--- config.mk ---
export PLATFORM = ihp-sg13g2
export DESIGN_NAME = fm_demod_zc
export DESIGN_NICKNAME = d
export VERILOG_FILES = /design/src/rtl/fm_demod_zc.sv
export SDC_FILE = /design/constraint.sdc
export NUM_CORES = 1
export LEC_CHECK = 0
export BUFFER_PORTS_ARGS = -buffer_cell sg13g2_buf_1
export CAP_MARGIN = 25
export CELL_PAD_IN_SITES_DETAIL_PLACEMENT = 1
export CELL_PAD_IN_SITES_GLOBAL_PLACEMENT = 1
export CORE_UTILIZATION = 30
export CTS_CLUSTER_DIAMETER = 80
export DETAILED_ROUTE_END_ITERATION = 16
export GPL_TIMING_DRIVEN = 0
export PLACE_DENSITY_LB_ADDON = 0.15
export SETUP_SLACK_MARGIN = 0.15
export SKIP_CTS_REPAIR_TIMING = 1
export SYNTH_ARGS = -nofsm -noshare
export SYNTH_HDL_FRONTEND = slang
export SYNTH_SLANG_ARGS = --single-unit
--- constraint.sdc ---
create_clock -name clk -period 1.7 [get_ports clk]
set_input_delay 0.34 -clock clk [delete_from_list [all_inputs] [get_ports clk]]
set_output_delay 0.34 -clock clk [all_outputs]
set_load 0.02 [all_outputs]
--- src/rtl/fm_demod_zc.sv ---
// Zero-crossing FM demodulator: measures the period between rising zero
// crossings and converts it to an NCO control word floor(2^32 / P).
// Optional build macro FM_DEMOD_AVG_EN: average over the last 4 accepted
// periods and compute floor(2^34 / sum) instead (35-cycle divide).
module fm_demod_zc #(
    parameter int unsigned CNT_W = 20,
    parameter int unsigned HYST  = 256
) (
    input  logic               clk,
    input  logic               rst,
    input  logic               sample_valid,
    input  logic signed [15:0] sample_in,
    output logic [31:0]        ctrl_out,
    output logic               ctrl_valid,
    output logic               busy,
    output logic               drop,
    output logic               ovf
);

`ifdef FM_DEMOD_AVG_EN
    localparam int unsigned DVS_W = CNT_W + 2;
    localparam int unsigned DIV_N = 35;
`else
    localparam int unsigned DVS_W = CNT_W;
    localparam int unsigned DIV_N = 33;
`endif
    localparam int unsigned REM_W = DVS_W + 1;
    localparam int unsigned IT_W  = 6;
    localparam int          NEG_HYST = -int'(HYST);
    localparam logic [CNT_W-1:0] CNT_MAX = '1;

    typedef enum logic {S_IDLE, S_DIV} state_t;

    state_t             state_q, state_d;
    logic               arm_q, arm_d;
    logic               seen_q, seen_d;
    logic               inv_q, inv_d;
    logic [CNT_W-1:0]   cnt_q, cnt_d;
    logic [DVS_W-1:0]   dvs_q, dvs_d;
    logic [DVS_W-1:0]   rem_q, rem_d;
    logic [30:0]        quo_q, quo_d;
    logic [IT_W-1:0]    it_q, it_d;
    logic [31:0]        ctrl_out_q, ctrl_out_d;
    logic               ctrl_valid_q, ctrl_valid_d;
    logic               busy_q, busy_d;
    logic               drop_q, drop_d;
    logic               ovf_q, ovf_d;
`ifdef FM_DEMOD_AVG_EN
    logic [3:0][CNT_W-1:0] win_q, win_d;
    logic [2:0]            fill_q, fill_d;
    logic [DVS_W-1:0]      sum_q, sum_d;
`endif

    logic               crossing_c;
    logic [CNT_W-1:0]   per_c;
    logic               start_c;
    logic [DVS_W-1:0]   start_dvs_c;
    logic [REM_W-1:0]   shift_c;
    logic               qbit_c;

    assign crossing_c = sample_valid && arm_q && !sample_in[15];
    assign per_c      = cnt_q + CNT_W'(1);

    // Detector, period counter, crossing arbitration and divider sequencing
    always_comb begin
        state_d      = state_q;
        arm_d        = arm_q;
        seen_d       = seen_q;
        inv_d        = inv_q;
        cnt_d        = cnt_q;
        dvs_d        = dvs_q;
        rem_d        = rem_q;
        quo_d        = quo_q;
        it_d         = it_q;
        ctrl_out_d   = ctrl_out_q;
        ctrl_valid_d = 1'b0;
        drop_d       = 1'b0;
        ovf_d        = 1'b0;
        start_c      = 1'b0;
        start_dvs_c  = '0;
        shift_c      = '0;
        qbit_c       = 1'b0;
`ifdef FM_DEMOD_AVG_EN
        win_d        = win_q;
        fill_d       = fill_q;
        sum_d        = sum_q;
`endif

        if (sample_valid) begin
            if (crossing_c) begin
                arm_d  = 1'b0;
                cnt_d  = '0;
                inv_d  = 1'b0;
                seen_d = 1'b1;
                if (seen_q) begin
                    if (inv_q) begin
                        ovf_d = 1'b1;
`ifdef FM_DEMOD_AVG_EN
                        fill_d = '0;
                        sum_d  = '0;
`endif
                    end else if (state_q == S_DIV) begin
                        drop_d = 1'b1;
`ifdef FM_DEMOD_AVG_EN
                        fill_d = '0;
                        sum_d  = '0;
`endif
                    end else begin
`ifdef FM_DEMOD_AVG_EN
                        win_d  = {win_q[2:0], per_c};
                        sum_d  = sum_q + DVS_W'(per_c)
                               - ((fill_q == 3'd4) ? DVS_W'(win_q[3]) : '0);
                        fill_d = (fill_q == 3'd4) ? 3'd4 : fill_q + 3'd1;
                        if (fill_d == 3'd4) begin
                            start_c     = 1'b1;
                            start_dvs_c = sum_d;
                        end
`else
                        start_c     = 1'b1;
                        start_dvs_c = per_c;
`endif
                    end
                end
            end else begin
                if (int'(sample_in) <= NEG_HYST) begin
                    arm_d = 1'b1;
                end
                if (cnt_q != CNT_MAX) begin
                    cnt_d = cnt_q + CNT_W'(1);
                    if (cnt_q == CNT_MAX - CNT_W'(1)) begin
                        inv_d = 1'b1;
                    end
                end
            end
        end

        case (state_q)
            S_IDLE: begin
                if (start_c) begin
                    state_d = S_DIV;
                    dvs_d   = start_dvs_c;
                    rem_d   = '0;
                    quo_d   = '0;
                    it_d    = '0;
                end
            end
            S_DIV: begin
                // Dividend is a single leading one followed by zeros
                shift_c = {rem_q, (it_q == '0)};
                if (shift_c >= {1'b0, dvs_q}) begin
                    qbit_c = 1'b1;
                    rem_d  = DVS_W'(shift_c - {1'b0, dvs_q});
                end else begin
                    rem_d  = shift_c[DVS_W-1:0];
                end
                quo_d = {quo_q[29:0], qbit_c};
                it_d  = it_q + IT_W'(1);
                if (it_q == IT_W'(DIV_N - 1)) begin
                    state_d      = S_IDLE;
                    ctrl_out_d   = {quo_q, qbit_c};
                    ctrl_valid_d = 1'b1;
                end
            end
            default: state_d = S_IDLE;
        endcase

        busy_d = (state_d == S_DIV);
    end

    // State and output registers with synchronous reset
    always_ff @(posedge clk) begin
        if (rst) begin
            state_q      <= S_IDLE;
            arm_q        <= 1'b0;
            seen_q       <= 1'b0;
            inv_q        <= 1'b0;
            cnt_q        <= '0;
            dvs_q        <= '0;
            rem_q        <= '0;
            quo_q        <= '0;
            it_q         <= '0;
            ctrl_out_q   <= '0;
            ctrl_valid_q <= 1'b0;
            busy_q       <= 1'b0;
            drop_q       <= 1'b0;
            ovf_q        <= 1'b0;
`ifdef FM_DEMOD_AVG_EN
            win_q        <= '0;
            fill_q       <= '0;
            sum_q        <= '0;
`endif
        end else begin
            state_q      <= state_d;
            arm_q        <= arm_d;
            seen_q       <= seen_d;
            inv_q        <= inv_d;
            cnt_q        <= cnt_d;
            dvs_q        <= dvs_d;
            rem_q        <= rem_d;
            quo_q        <= quo_d;
            it_q         <= it_d;
            ctrl_out_q   <= ctrl_out_d;
            ctrl_valid_q <= ctrl_valid_d;
            busy_q       <= busy_d;
            drop_q       <= drop_d;
            ovf_q        <= ovf_d;
`ifdef FM_DEMOD_AVG_EN
            win_q        <= win_d;
            fill_q       <= fill_d;
            sum_q        <= sum_d;
`endif
        end
    end

    assign ctrl_out   = ctrl_out_q;
    assign ctrl_valid = ctrl_valid_q;
    assign busy       = busy_q;
    assign drop       = drop_q;
    assign ovf        = ovf_q;

endmodule

# ---- Word level (Yosys, flattened, before mapping)
# Index checks and enable logic that the tools add are counted.
dict set report op_classes {
  n_lt_le_gt_ge 2
  muxes 30
  n_addsub 3
  n_reduce_logical 16
  eq_ne 4
  bitwise_logic 4
}
# op n
set op_table {}
lappend op_table {{two-way mux 20 bit} 8}
lappend op_table {{case mux 31 bit (2 select lines)} 1}
lappend op_table {{case mux 20 bit (2 select lines)} 1}
lappend op_table {{two-way mux 31 bit} 1}
lappend op_table {{>= comparator 21 x 20 -> 1 bit} 1}
lappend op_table {{adder 20 x 1 -> 20 bit, second input constant} 1}
lappend op_table {{equality test 20 bit, second input constant} 1}
lappend op_table {{inequality test 20 bit, second input constant} 1}
lappend op_table {{subtractor 20 bit} 1}
lappend op_table {{less-or-equal comparator 16 x 9 -> 1 bit, second input constant} 1}
lappend op_table {{two-way mux 1 bit} 16}
lappend op_table {{case mux 6 bit (2 select lines)} 1}
lappend op_table {{AND reduction 2 bit} 5}
lappend op_table {{adder 6 x 1 -> 6 bit, second input constant} 1}
lappend op_table {{equality test 6 bit, second input constant} 1}
lappend op_table {{zero test 6 bit} 1}
lappend op_table {{two-way mux 6 bit} 1}
lappend op_table {{nonzero test 2 bit} 3}
lappend op_table {{OR reduction 5 bit} 1}
lappend op_table {{inverter 1 bit} 4}
lappend op_table {{OR reduction 4 bit} 1}
lappend op_table {{AND reduction 3 bit} 1}
lappend op_table {{logical AND 1 bit} 2}
lappend op_table {{inequality test 2 bit, second input constant} 1}
lappend op_table {{3 further kinds} 3}
dict set report totals {
  wordCells 72
  reg_bits 136
  in_bits 19
}

# ---- Longest topological paths before layout
# Gate-level depths: netlist (run 1).
dict set report logic_depth {
  word_depth 7
  depth_mapped 13
  ltp_nobuf 10
}

# ---- Worst setup path after synthesis (run 1)
# OpenSTA, ideal clock, no wires.
dict set report synth_timing {
  path_type {register to register}
  start {reg it_q[0]}
  end {reg rem_q[9]}
  arrival_time_ns 1.655
  setup_time_ns 0.128
  period_less_slack_ns 1.783
  required_time_ns 1.572
  slack_ns -0.083
  stages_incl_launch_ff 14
  cell_sequence {dfrbpq_1 > buf_16 > nor4_2 > a221oi_1 > or3_2 > a21oi_2 > o21ai_1 > a21o_1 > nand3_1 > buf_8 > buf_16 > nand3_1 > xor2_1 > o21ai_1}
}
dict set report synth_via {
  elab_chain_len 4
}
# item line_no
set synth_rtl {}
lappend synth_rtl {{start: declaration} 42} ;# logic [IT_W-1:0] it_q, it_d;
lappend synth_rtl {{start signal: assignment} 201} ;# it_q <= it_d;
lappend synth_rtl {{zero test 6 bit *} 149} ;# shift_c = {rem_q, (it_q == '0)};
lappend synth_rtl {{subtractor 20 bit / >= comparator 21 x 20 -> 1 bit (equally long branches)} {152, 150}}
lappend synth_rtl {{two-way mux 20 bit *} 150} ;# if (shift_c >= {1'b0, dvs_q}) begin
lappend synth_rtl {{case mux 20 bit (2 select lines) *} 137} ;# case (state_q)
lappend synth_rtl {{end signal: assignment} 199} ;# rem_q <= rem_d;
lappend synth_rtl {{end: declaration} 40} ;# logic [DVS_W-1:0] rem_q, rem_d;
# Every way passes the cells marked *; elsewhere a longest branch is shown, timed or not.
# A chain may end at the register's enable or synchronous reset.

# ---- Worst setup path after layout (run 1)
dict set report layout_timing {
  start {reg rem_q[6]}
  end {reg rem_q[18]}
}
dict set report layout_via {
  elab_chain_len 3
}
# item line_no
set layout_rtl {}
lappend layout_rtl {{subtractor 20 bit / >= comparator 21 x 20 -> 1 bit (equally long branches)} {152, 150}}
lappend layout_rtl {{two-way mux 20 bit *} 150}
lappend layout_rtl {{case mux 20 bit (2 select lines) *} 137}
# Marked as above.

==> impl_metrics.tcl, run 1 <==
set metrics [dict create \
    syn_area_mm2 0.0131 \
    synth_area_leader_cell "dfrbpq_1" \
    root_buffer "buf_8" \
    yosys_warnings 1 \
    endpoint "rem_q[18]$_SDFFE_PP0P_" \
    wl_metal4_um 430 \
    rows 54 \
    post-route-min-period_ps 2250 \
    wire_per_inst_um 24.8 \
    synth_comb_area_leader "simple AND/OR/NAND/NOR gates" \
    setup-violations-final 22 \
    htreeDepth 5 \
    syn_inst 835 \
    p_per_area_mw_per_mm2 494 \
    antenna_found_initial 0 \
    ys_top_cells_by_count "nand2_1 (139), dfrbpq_1 (136), a21oi_1 (59), nor2_1 (59), inv_1 (56)" \
    insertion_delay_ps 380 \
    synth.most_common_cell "nand2_1" \
    grt_usage 0.0642 \
    gr-usage-metal4 0.000658 \
    status "finished with violations" \
    use_metal2 0.155 \
    drv_slew 0 \
    path_max_fanout 5 \
    hold_viol_final 0 \
    hp-class "in -> reg" \
    synth_compound_area_frac 0.126 \
    drc_errors 0 \
    port-buffer-count 54 \
    syn_area_per_cell_um2 15.7 \
    p_leak_nw 1570 \
    rsz0062_at_grt "yes" \
    r2r_cells 16 \
    cts.sinks 136 \
    skew_ps 18.7 \
    fin_ws_ps -551 \
    r2r-start "rem_q[6]$_SDFFE_PP0P_" \
    use_metal3 0.106 \
    taps 0 \
    cts.clk_slew.worst_paths_ps 30 \
    place_congestion 0.514 \
    synthMuxAreaShare 0 \
    synthXorXnorAreaFrac 0.0731 \
    final.period_utilization 1.32 \
    startpoint "rem_q[6]$_SDFFE_PP0P_" \
    start_util 0.308 \
    clockBufferDepth 3 \
    drive_above_1_share 0.118 \
    dieArea_mm2 0.0596 \
    fin_nets 1186 \
    synthSimpleGateAreaFrac 0.226 \
    grt-busiest-layer "Metal2" \
    ios 55 \
    timing.rr.end "rem_q[18]$_SDFFE_PP0P_" \
    first_pass_iters 4 \
    fmax_ghz 0.444 \
    antenna_left 0 \
    die_x_um 244 \
    drv_fanout 1 \
    yosysUniqueCellTypes 34 \
    instances_no_fill 1173 \
    area_delta_synth_final_pct 31.8 \
    wirelength_metal2_um 15800 \
    tightest_slew_ps 306 \
    hold_slack_ps 182 \
    synth_top_area_frac 0.508 \
    crit_arrival_ps 2490 \
    filler_cell_count 3011 \
    routed-via-count 6346 \
    place_inst 1062 \
    wirelength_um 29100 \
    place_ws_ps -1150 \
    grt_max_degree 17 \
    cts_tree "done" \
    ys_seq_area_frac 0.508 \
    start_kind "register" \
    hpwlAfterDp_um 21500 \
    cp.required_ps 1940 \
    finalPower_mw 8.53 \
    via_per_inst 5.41 \
    worstSetupEndpointType "register" \
    overflow 0 \
    drt_iter0_drc 217 \
    cts_buffers 49 \
    peakVddDrop_mv 11.2 \
    synthFlopType "dfrbpq_1" \
    crit_type "reg -> reg" \
    fp.dieH_um 244 \
    reg2reg_slack_ps -550 \
    yosys-top-cells-area "dfrbpq_1 (51%), nand2_1 (7.7%), a21oi_1 (4.1%)" \
    cap_violations 0 \
    antennaDiodeCount 0 \
    dr_wl_metal3_um 12900 \
    slew_headroom 0.878 \
    violations "max-fanout violations, negative setup slack" \
    yosys_register_bits 136 \
    grt_pass1_wl_um 44000 \
    grt_pass1_vias 6641 \
    core_region_area_mm2 0.0425 \
]
==> final cells by class <==
cell class	count	area [um^2]	area share
flip-flops and latches	136	6680	0.387
multi-input cells	585	5690	0.329
clock buffers	49	1500	0.0871
repair buffers	146	1410	0.0816
tie cells	136	987	0.0571
plain buffers	57	646	0.0374
inverters	56	310	0.0180
clock inverters	8	43.5	0.00252
==> how the worst min path moves through the flow <==
stage	from	end	slack, ps	depth (start not counted)
floorplan	inv_q$_SDFFE_PP0P_	inv_q$_SDFFE_PP0P_	260	2
global placement	ctrl_out[12]$_SDFFE_PP0P_	ctrl_out[12]$_SDFFE_PP0P_	290	2
detailed placement	ctrl_out[30]$_SDFFE_PP0P_	ctrl_out[30]$_SDFFE_PP0P_	290	2
CTS	sample_in[15]	ovf$_SDFF_PP0_	190	4
global route	sample_in[15]	arm_q$_SDFFE_PP0P_	160	3
finish	sample_in[15]	arm_q$_SDFFE_PP0P_	180	3
==> logic make-up (layout without fill, tap and decap cells) <==
kind of cell,Yosys count,count (layout)
simple gates,353,353
compound gates,166,166
xor+xnor,66,66
other cells,1,136
buf+inv,113,316
flops,136,136
==> state kept, by name (all words and copies together) (netlist names) <==
name and cells:
arm_q 1, busy 1, cnt_q 20, ctrl_out 32
ctrl_valid 1, drop 1, dvs_q 20, inv_q 1
it_q 6, ovf 1, quo_q 31, rem_q 20
seen_q 1
==> critical path: stages, from the launching register on <==
cell      delay, ps
dfrbpq_1        190
buf_8            80
buf_8            60
xor2_1          110
nor4_2           70
a221oi_1        220
o21ai_1         180
o21ai_1         250
a21o_1          180
buf_1            80
buf_1            90
buf_1            80
buf_2            80
nand3b_1         80
a221oi_1        180
xnor2_1         130
o21ai_1          60
==> cell usage in the layout, fill, tap and decap left out, types with 4 or more instances in the layout <==
cell type    n
buf_4        6
a21oi_2      4
nand4_1     15
nand2b_1    21
tiehi      136
nor4_2       4
buf_2       24
nor3_1      18
nor2_2       5
nand2_1    138
a22oi_1     36
xnor2_1     30
buf_8       47
nand3_1     33
nor2_1      54
and3_1       4
nand3b_1     5
dfrbpq_2    12
xor2_1      36
buf_1      152
dfrbpq_1   124
a221oi_1     8
a21o_1       8
nor4_1       6
inv_1       63
nor2b_2      4
nor2b_1     13
and2_1      11
buf_16      23
a21oi_1     56
o21ai_1     54
or2_1        8
==> layer usage <==
metal	vias up	part of all wire
Metal5	-	0
Metal4	0	0.015
Metal3	57	0.44
Metal2	2854	0.54
Metal1	3435	-
==> power breakdown <==
part           internal [mW]  switching, mW  total (mW)
clock                   2.80           1.21        4.01
sequential              4.35        0.00415        4.35
combinational         0.0526          0.111       0.163
total                   7.20           1.32        8.53
==> through the flow <==
step	area [um^2]	setup TNS (ps)	util
floorplan	14100	-229	-
global placement	14500	-25290	0.341
detailed placement	14800	-46940	0.347
CTS	16300	-40210	0.384
global route	17300	-12490	0.406
finish	17300	-9120	0.406
Note: power is estimated with default switching activity, not from simulation.
==> run 2: changes to the inputs <==
==> constraint.sdc (replaced) <==
create_clock -name clk -period 1.7 [get_ports clk]
set_input_delay 0.34 -clock clk [delete_from_list [all_inputs] [get_ports clk]]
set_output_delay 0.34 -clock clk [all_outputs]
set_load 0.1 [all_outputs]
==> run 2 against run 1 <==
Effect of this change:
- the run still ends with max-fanout violations, negative setup slack unresolved
- die area did not move
- clock-buffer cell count up 2
- clock skew fell by 11 ps
- utilization is essentially flat
- routed wire length is 2.0% lower
- clock power hardly changed
- non-clock buffer count grew 4
- power hardly changed
- final cell count grew 0.51%
- critical path depth up 2
- largest power group unchanged
- highest routed layer unchanged
==> impl_metrics.tcl, run 2 (synthesized netlist as in run 1, its figures left out) <==
set metrics [dict create \
    drc_errors 0 \
    first_pass_iters 4 \
    p_per_area_mw_per_mm2 493 \
    largest_reg_flops 32 \
    root_buffer "buf_8" \
    p_leak_nw 1570 \
    via_per_inst 5.37 \
    rsz0062_at_grt "yes" \
    start_kind "register" \
    routed-via-count 6336 \
    hold_viol_final 0 \
    overflow 0 \
    status "finished with violations" \
    startpoint "it_q[0]$_SDFFE_PP0P_" \
    antenna_left 0 \
    slew_headroom 0.830 \
    violations "max-fanout violations, negative setup slack" \
    start_util 0.308 \
    peakVddDrop_mv 9.58 \
    fp.dieH_um 244 \
    grt_usage 0.0632 \
    cpPeakStageDelay_ps 240 \
    ios 55 \
    path_delay_family "compound AO/OA/AOI/OAI gates" \
    path_max_fanout 7 \
    r2r-start "it_q[0]$_SDFFE_PP0P_" \
    insertion_delay_ps 370 \
    min-delay-start "sample_in[15]" \
    crit_arrival_ps 2600 \
    wirelength_um 28500 \
    dieArea_mm2 0.0596 \
    die_x_um 244 \
    cts_buffers 49 \
    filler_cell_count 3010 \
    wire_per_inst_um 24.2 \
    antenna_found_initial 0 \
    final.period_utilization 1.39 \
    finalPower_mw 8.52 \
    drt_iter0_drc 294 \
    layout_commonest_cell "buf_1" \
    hp-class "in -> reg" \
    place_congestion 0.514 \
    fmax_ghz 0.424 \
    port-buffer-count 54 \
    area_delta_synth_final_pct 31.9 \
    cts.sinks 136 \
    fin_nets 1190 \
    crit_chain "buf_16 -> nor4_2 -> a221oi_1 -> or3_2 -> a21oi_2 -> o21ai_1 -> buf_1 -> buf_1 -> buf_1 -> buf_1 -> buf_1 -> buf_1 -> buf_2 -> a21oi_2 -> o21ai_1 -> a221oi_1 -> xnor2_1 -> o21ai_1" \
    tightest_slew_ps 425 \
    final_cell_mix "buf_1 (158), nand2_1 (137), tiehi (136)" \
    hpwlAfterDp_um 21600 \
    antennaDiodeCount 0 \
    cts_tree "done" \
    cp.required_ps 1940 \
    drv_fanout 1 \
    grt_pass1_vias 6634 \
    grt_pass1_wl_um 43400 \
    place_ws_ps -1170 \
    rows 54 \
    cpMaxStageDelayCell "or3_2" \
    setup-violations-final 22 \
    skew_ps 7.30 \
    drv_slew 0 \
    fin_ws_ps -658 \
    worstSetupEndpointType "register" \
    htreeDepth 5 \
    drive_above_1_share 0.115 \
    core_region_area_mm2 0.0425 \
    crit_type "reg -> reg" \
    cpMostUsedCell "buf_1" \
    crit_buf_inv 8 \
    grt_max_degree 17 \
    multi_input_area_mm2 0.00570 \
    cap_violations 0 \
    taps 0 \
    seq_area_mm2 0.00668 \
    clockBufferDepth 3 \
    post-route-min-period_ps 2360 \
    cts.clk_slew.worst_paths_ps 30 \
]
## run 2: changes by cell type in the layout (fill, tap and decap cells not counted), moves of 2 or more
cell / before / now
buf_1: 152 / 158
buf_4: 6 / 10
buf_8: 47 / 41
dfrbpq_1: 124 / 129
dfrbpq_2: 12 / 7
nor3_1: 18 / 16
nor3_2: 3 / 5
## run 2: cell type report
class / count / share of cell area
Tie cell: 136 / 0.0571
Timing Repair Buffer: 150 / 0.0825
Multi-Input combinational cell: 585 / 0.330
Clock inverter: 8 / 0.00252
Buffer: 57 / 0.0364
Sequential cell: 136 / 0.386
Inverter: 56 / 0.0179
Clock buffer: 51 / 0.0878
## run 2: layer usage
layer	routed length [um]	GRT usage	up-vias	part of all wire
Metal5	0	0	-	0
Metal4	368	0	0	0.013
Metal3	12700	0.105	53	0.44
Metal2	15500	0.152	2838	0.54
Metal1	-	-	3445	-
## run 2: final timing paths
| path | slack [ps] | cells past startpoint | to |
|---|---|---|---|
| max | -660 | 18 | rem_q[18]$_SDFFE_PP0P_ |
| min | 170 | 3 | arm_q$_SDFFE_PP0P_ |
| max reg2reg | -660 | 18 | rem_q[18]$_SDFFE_PP0P_ |
| min reg2reg | 290 | 2 | ctrl_out[9]$_SDFFE_PP0P_ |
## run 2: tightest hold or removal path, cell delays in order
cell	delay (ps)
buf_1	60
nor2b_2	60
nor3_1	50
## run 2: metrics by stage
step,setup TNS [ps],cell area [um^2],std cells,hold slack [ps],util
floorplan,-229,14100,970,262,-
global placement,-25210,14500,1024,286,0.341
detailed placement,-47030,14800,1062,289,0.347
CTS,-38710,16300,1121,185,0.384
global route,-13780,17300,1179,162,0.407
finish,-9890,17300,1179,175,0.407
## run 2: power by group
group | total (mW) | internal, mW | switching, mW
clock network | 4.02 | 2.81 | 1.20
registers | 4.35 | 4.35 | 0.00417
logic | 0.156 | 0.0474 | 0.108
==> run 3: changes to the inputs <==
--- a/config.mk
+++ b/config.mk
@@ -14,6 +14,7 @@
 export DETAILED_ROUTE_END_ITERATION = 16
 export GPL_TIMING_DRIVEN = 0
 export PLACE_DENSITY_LB_ADDON = 0.15
+export RECOVER_POWER = 100
 export SETUP_SLACK_MARGIN = 0.15
 export SKIP_CTS_REPAIR_TIMING = 1
 export SYNTH_ARGS = -nofsm -noshare
==> run 3 against run 2 <==
Effect of this change:
- the flow still finishes with violations (max-fanout violations, negative setup slack)
- worst setup slack got worse by 11 ps
- sequential share of layout area grew 0.14 points
- register-to-register slack about the same
- largest cell class unchanged
==> impl_metrics.tcl, run 3 (synthesized netlist as in run 1, its figures left out) <==
set metrics [dict create \
    antenna_found_initial 0 \
    core_region_area_mm2 0.0425 \
    hold_slack_ps 210 \
    skew_ps 7.52 \
    die_x_um 244 \
    final.period_utilization 1.39 \
    final_cell_mix "buf_1 (164), nand2_1 (138), tiehi (136)" \
    htreeDepth 5 \
    rsz0062_at_grt "yes" \
    taps 0 \
    drv_slew 0 \
    grt_usage 0.0632 \
    r2r-start "it_q[0]$_SDFFE_PP0P_" \
    cts.sinks 136 \
    clkPwrFrac 0.472 \
    peakVddDrop_mv 9.64 \
    r2r_cells 18 \
    fp.dieH_um 244 \
    post-route-min-period_ps 2370 \
    power_switching_mw 1.32 \
    endpoint "rem_q[18]$_SDFFE_PP0P_" \
    place_congestion 0.514 \
    start_util 0.308 \
    finalPower_mw 8.53 \
    insertion_delay_ps 370 \
    rows 54 \
    worstSetupEndpointType "register" \
    layout_commonest_cell "buf_1" \
    overflow 0 \
    fmax_ghz 0.422 \
    min-delay-start "sample_in[15]" \
    drc_errors 0 \
    hold_viol_final 0 \
    wl_metal4_um 479 \
    slew_headroom 0.830 \
    tightest_slew_ps 425 \
    reg2reg_slack_ps -670 \
    p_per_area_mw_per_mm2 495 \
    cts_buffers 49 \
    hp-class "in -> reg" \
    drive_above_1_share 0.104 \
    root_buffer "buf_8" \
    antenna_left 0 \
    comb_power_share 0.018 \
    cts.clk_slew.worst_paths_ps 30 \
    drv_fanout 1 \
    via_per_inst 5.36 \
    crit_arrival_ps 2610 \
    grt_max_degree 17 \
    wirelength_um 28500 \
    wire_per_inst_um 24.2 \
    status "finished with violations" \
    hpwlAfterDp_um 21600 \
    antennaDiodeCount 0 \
    fin_ws_ps -669 \
    path_max_fanout 7 \
    setup-violations-final 40 \
    p_seq_frac 0.510 \
    cts_tree "done" \
    largest_reg_flops 32 \
    startpoint "it_q[0]$_SDFFE_PP0P_" \
    switching_share 0.155 \
    dr_wl_metal3_um 12700 \
    p_int_mw 7.21 \
    cp.required_ps 1940 \
    timing.rr.end "rem_q[18]$_SDFFE_PP0P_" \
    routed-via-count 6322 \
    cap_violations 0 \
    p_leak_nw 1570 \
    clockBufferDepth 3 \
    fin_nets 1190 \
    area_delta_synth_final_pct 31.4 \
    grt_pass1_wl_um 43400 \
    dieArea_mm2 0.0596 \
    port-buffer-count 54 \
    violations "max-fanout violations, negative setup slack" \
    first_pass_iters 4 \
    start_kind "register" \
    crit_type "reg -> reg" \
    grt_pass1_vias 6634 \
    drt_iter0_drc 303 \
    wirelength_metal2_um 15300 \
    ios 55 \
]
run 3: cell types whose count changed in the layout (fill, tap and decap cells not counted), moves of 2 or more:
cell | previous run | this run
buf_2 | 25 | 23
nor2_2 | 5 | 2
nor2_1 | 54 | 57
buf_4 | 10 | 6
buf_1 | 158 | 164
run 3: worst min-delay path by stage:
| stage | end | slack (ps) | cells past startpoint |
|---|---|---|---|
| after CTS | ovf$_SDFF_PP0_ | 190 | 4 |
| after global routing | cnt_q[19]$_SDFFE_PP0P_ | 200 | 3 |
| after floorplan | inv_q$_SDFFE_PP0P_ | 260 | 2 |
| after detailed placement | ctrl_out[8]$_SDFFE_PP0P_ | 290 | 2 |
| after global placement | ctrl_out[14]$_SDFFE_PP0P_ | 290 | 2 |
| final | ovf$_SDFF_PP0_ | 210 | 4 |
run 3: power groups by stage:
stage | Sequential [mW] | Combinational [mW] | Clock [mW]
after global placement | 4.38 | 0.124 | 0
after floorplan | 4.38 | 0.0833 | 0
after global routing | 4.35 | 0.178 | 4.25
after CTS | 4.35 | 0.137 | 4.09
final | 4.35 | 0.155 | 4.02
after detailed placement | 4.38 | 0.136 | 0
run 3: final cells by class:
| class | count | area [um^2] |
|---|---|---|
| tie | 136 | 987 |
| clock inverter | 8 | 43.5 |
| timing repair buffer | 150 | 1400 |
| buffer | 57 | 622 |
| sequential | 136 | 6680 |
| multi-input combinational | 585 | 5680 |
| clock buffer | 51 | 1520 |
| inverter | 56 | 305 |
| fill | 3019 | 25300 |
run 3: per-stage QoR:
step	area [um^2]	cells	setup slack, ps	TNS, ps	util
2_1_floorplan	14100	970	-29.1	-229	-
3_3_place_gp	14500	1024	-672	-25210	0.341
3_5_place_dp	14800	1062	-1170	-47030	0.347
4_1_cts	16300	1121	-1190	-38710	0.384
5_1_grt	17200	1179	-885	-26640	0.405
6_report	17200	1179	-669	-10550	0.405
run 3: critical path, cell delays in order, from the launching register on:
cell and delay [ps]:
dfrbpq_2 190, buf_16 80, nor4_2 200, a221oi_1 170, or3_2 240, a21oi_2 120, o21ai_1 120, buf_1 110
buf_1 70, buf_1 60, buf_1 70, buf_1 70, buf_1 80, buf_2 90, a21oi_2 100, o21ai_1 100
a221oi_1 170, xnor2_1 110, o21ai_1 80
run 3: layer usage:
| layer | GRT usage | share of wire | up-vias |
|---|---|---|---|
| Metal1 | - | - | 3448 |
| Metal2 | 0.152 | 0.54 | 2824 |
| Metal5 | 0 | 0 | - |
| Metal3 | 0.105 | 0.44 | 50 |
| Metal4 | 0 | 0.017 | 0 |
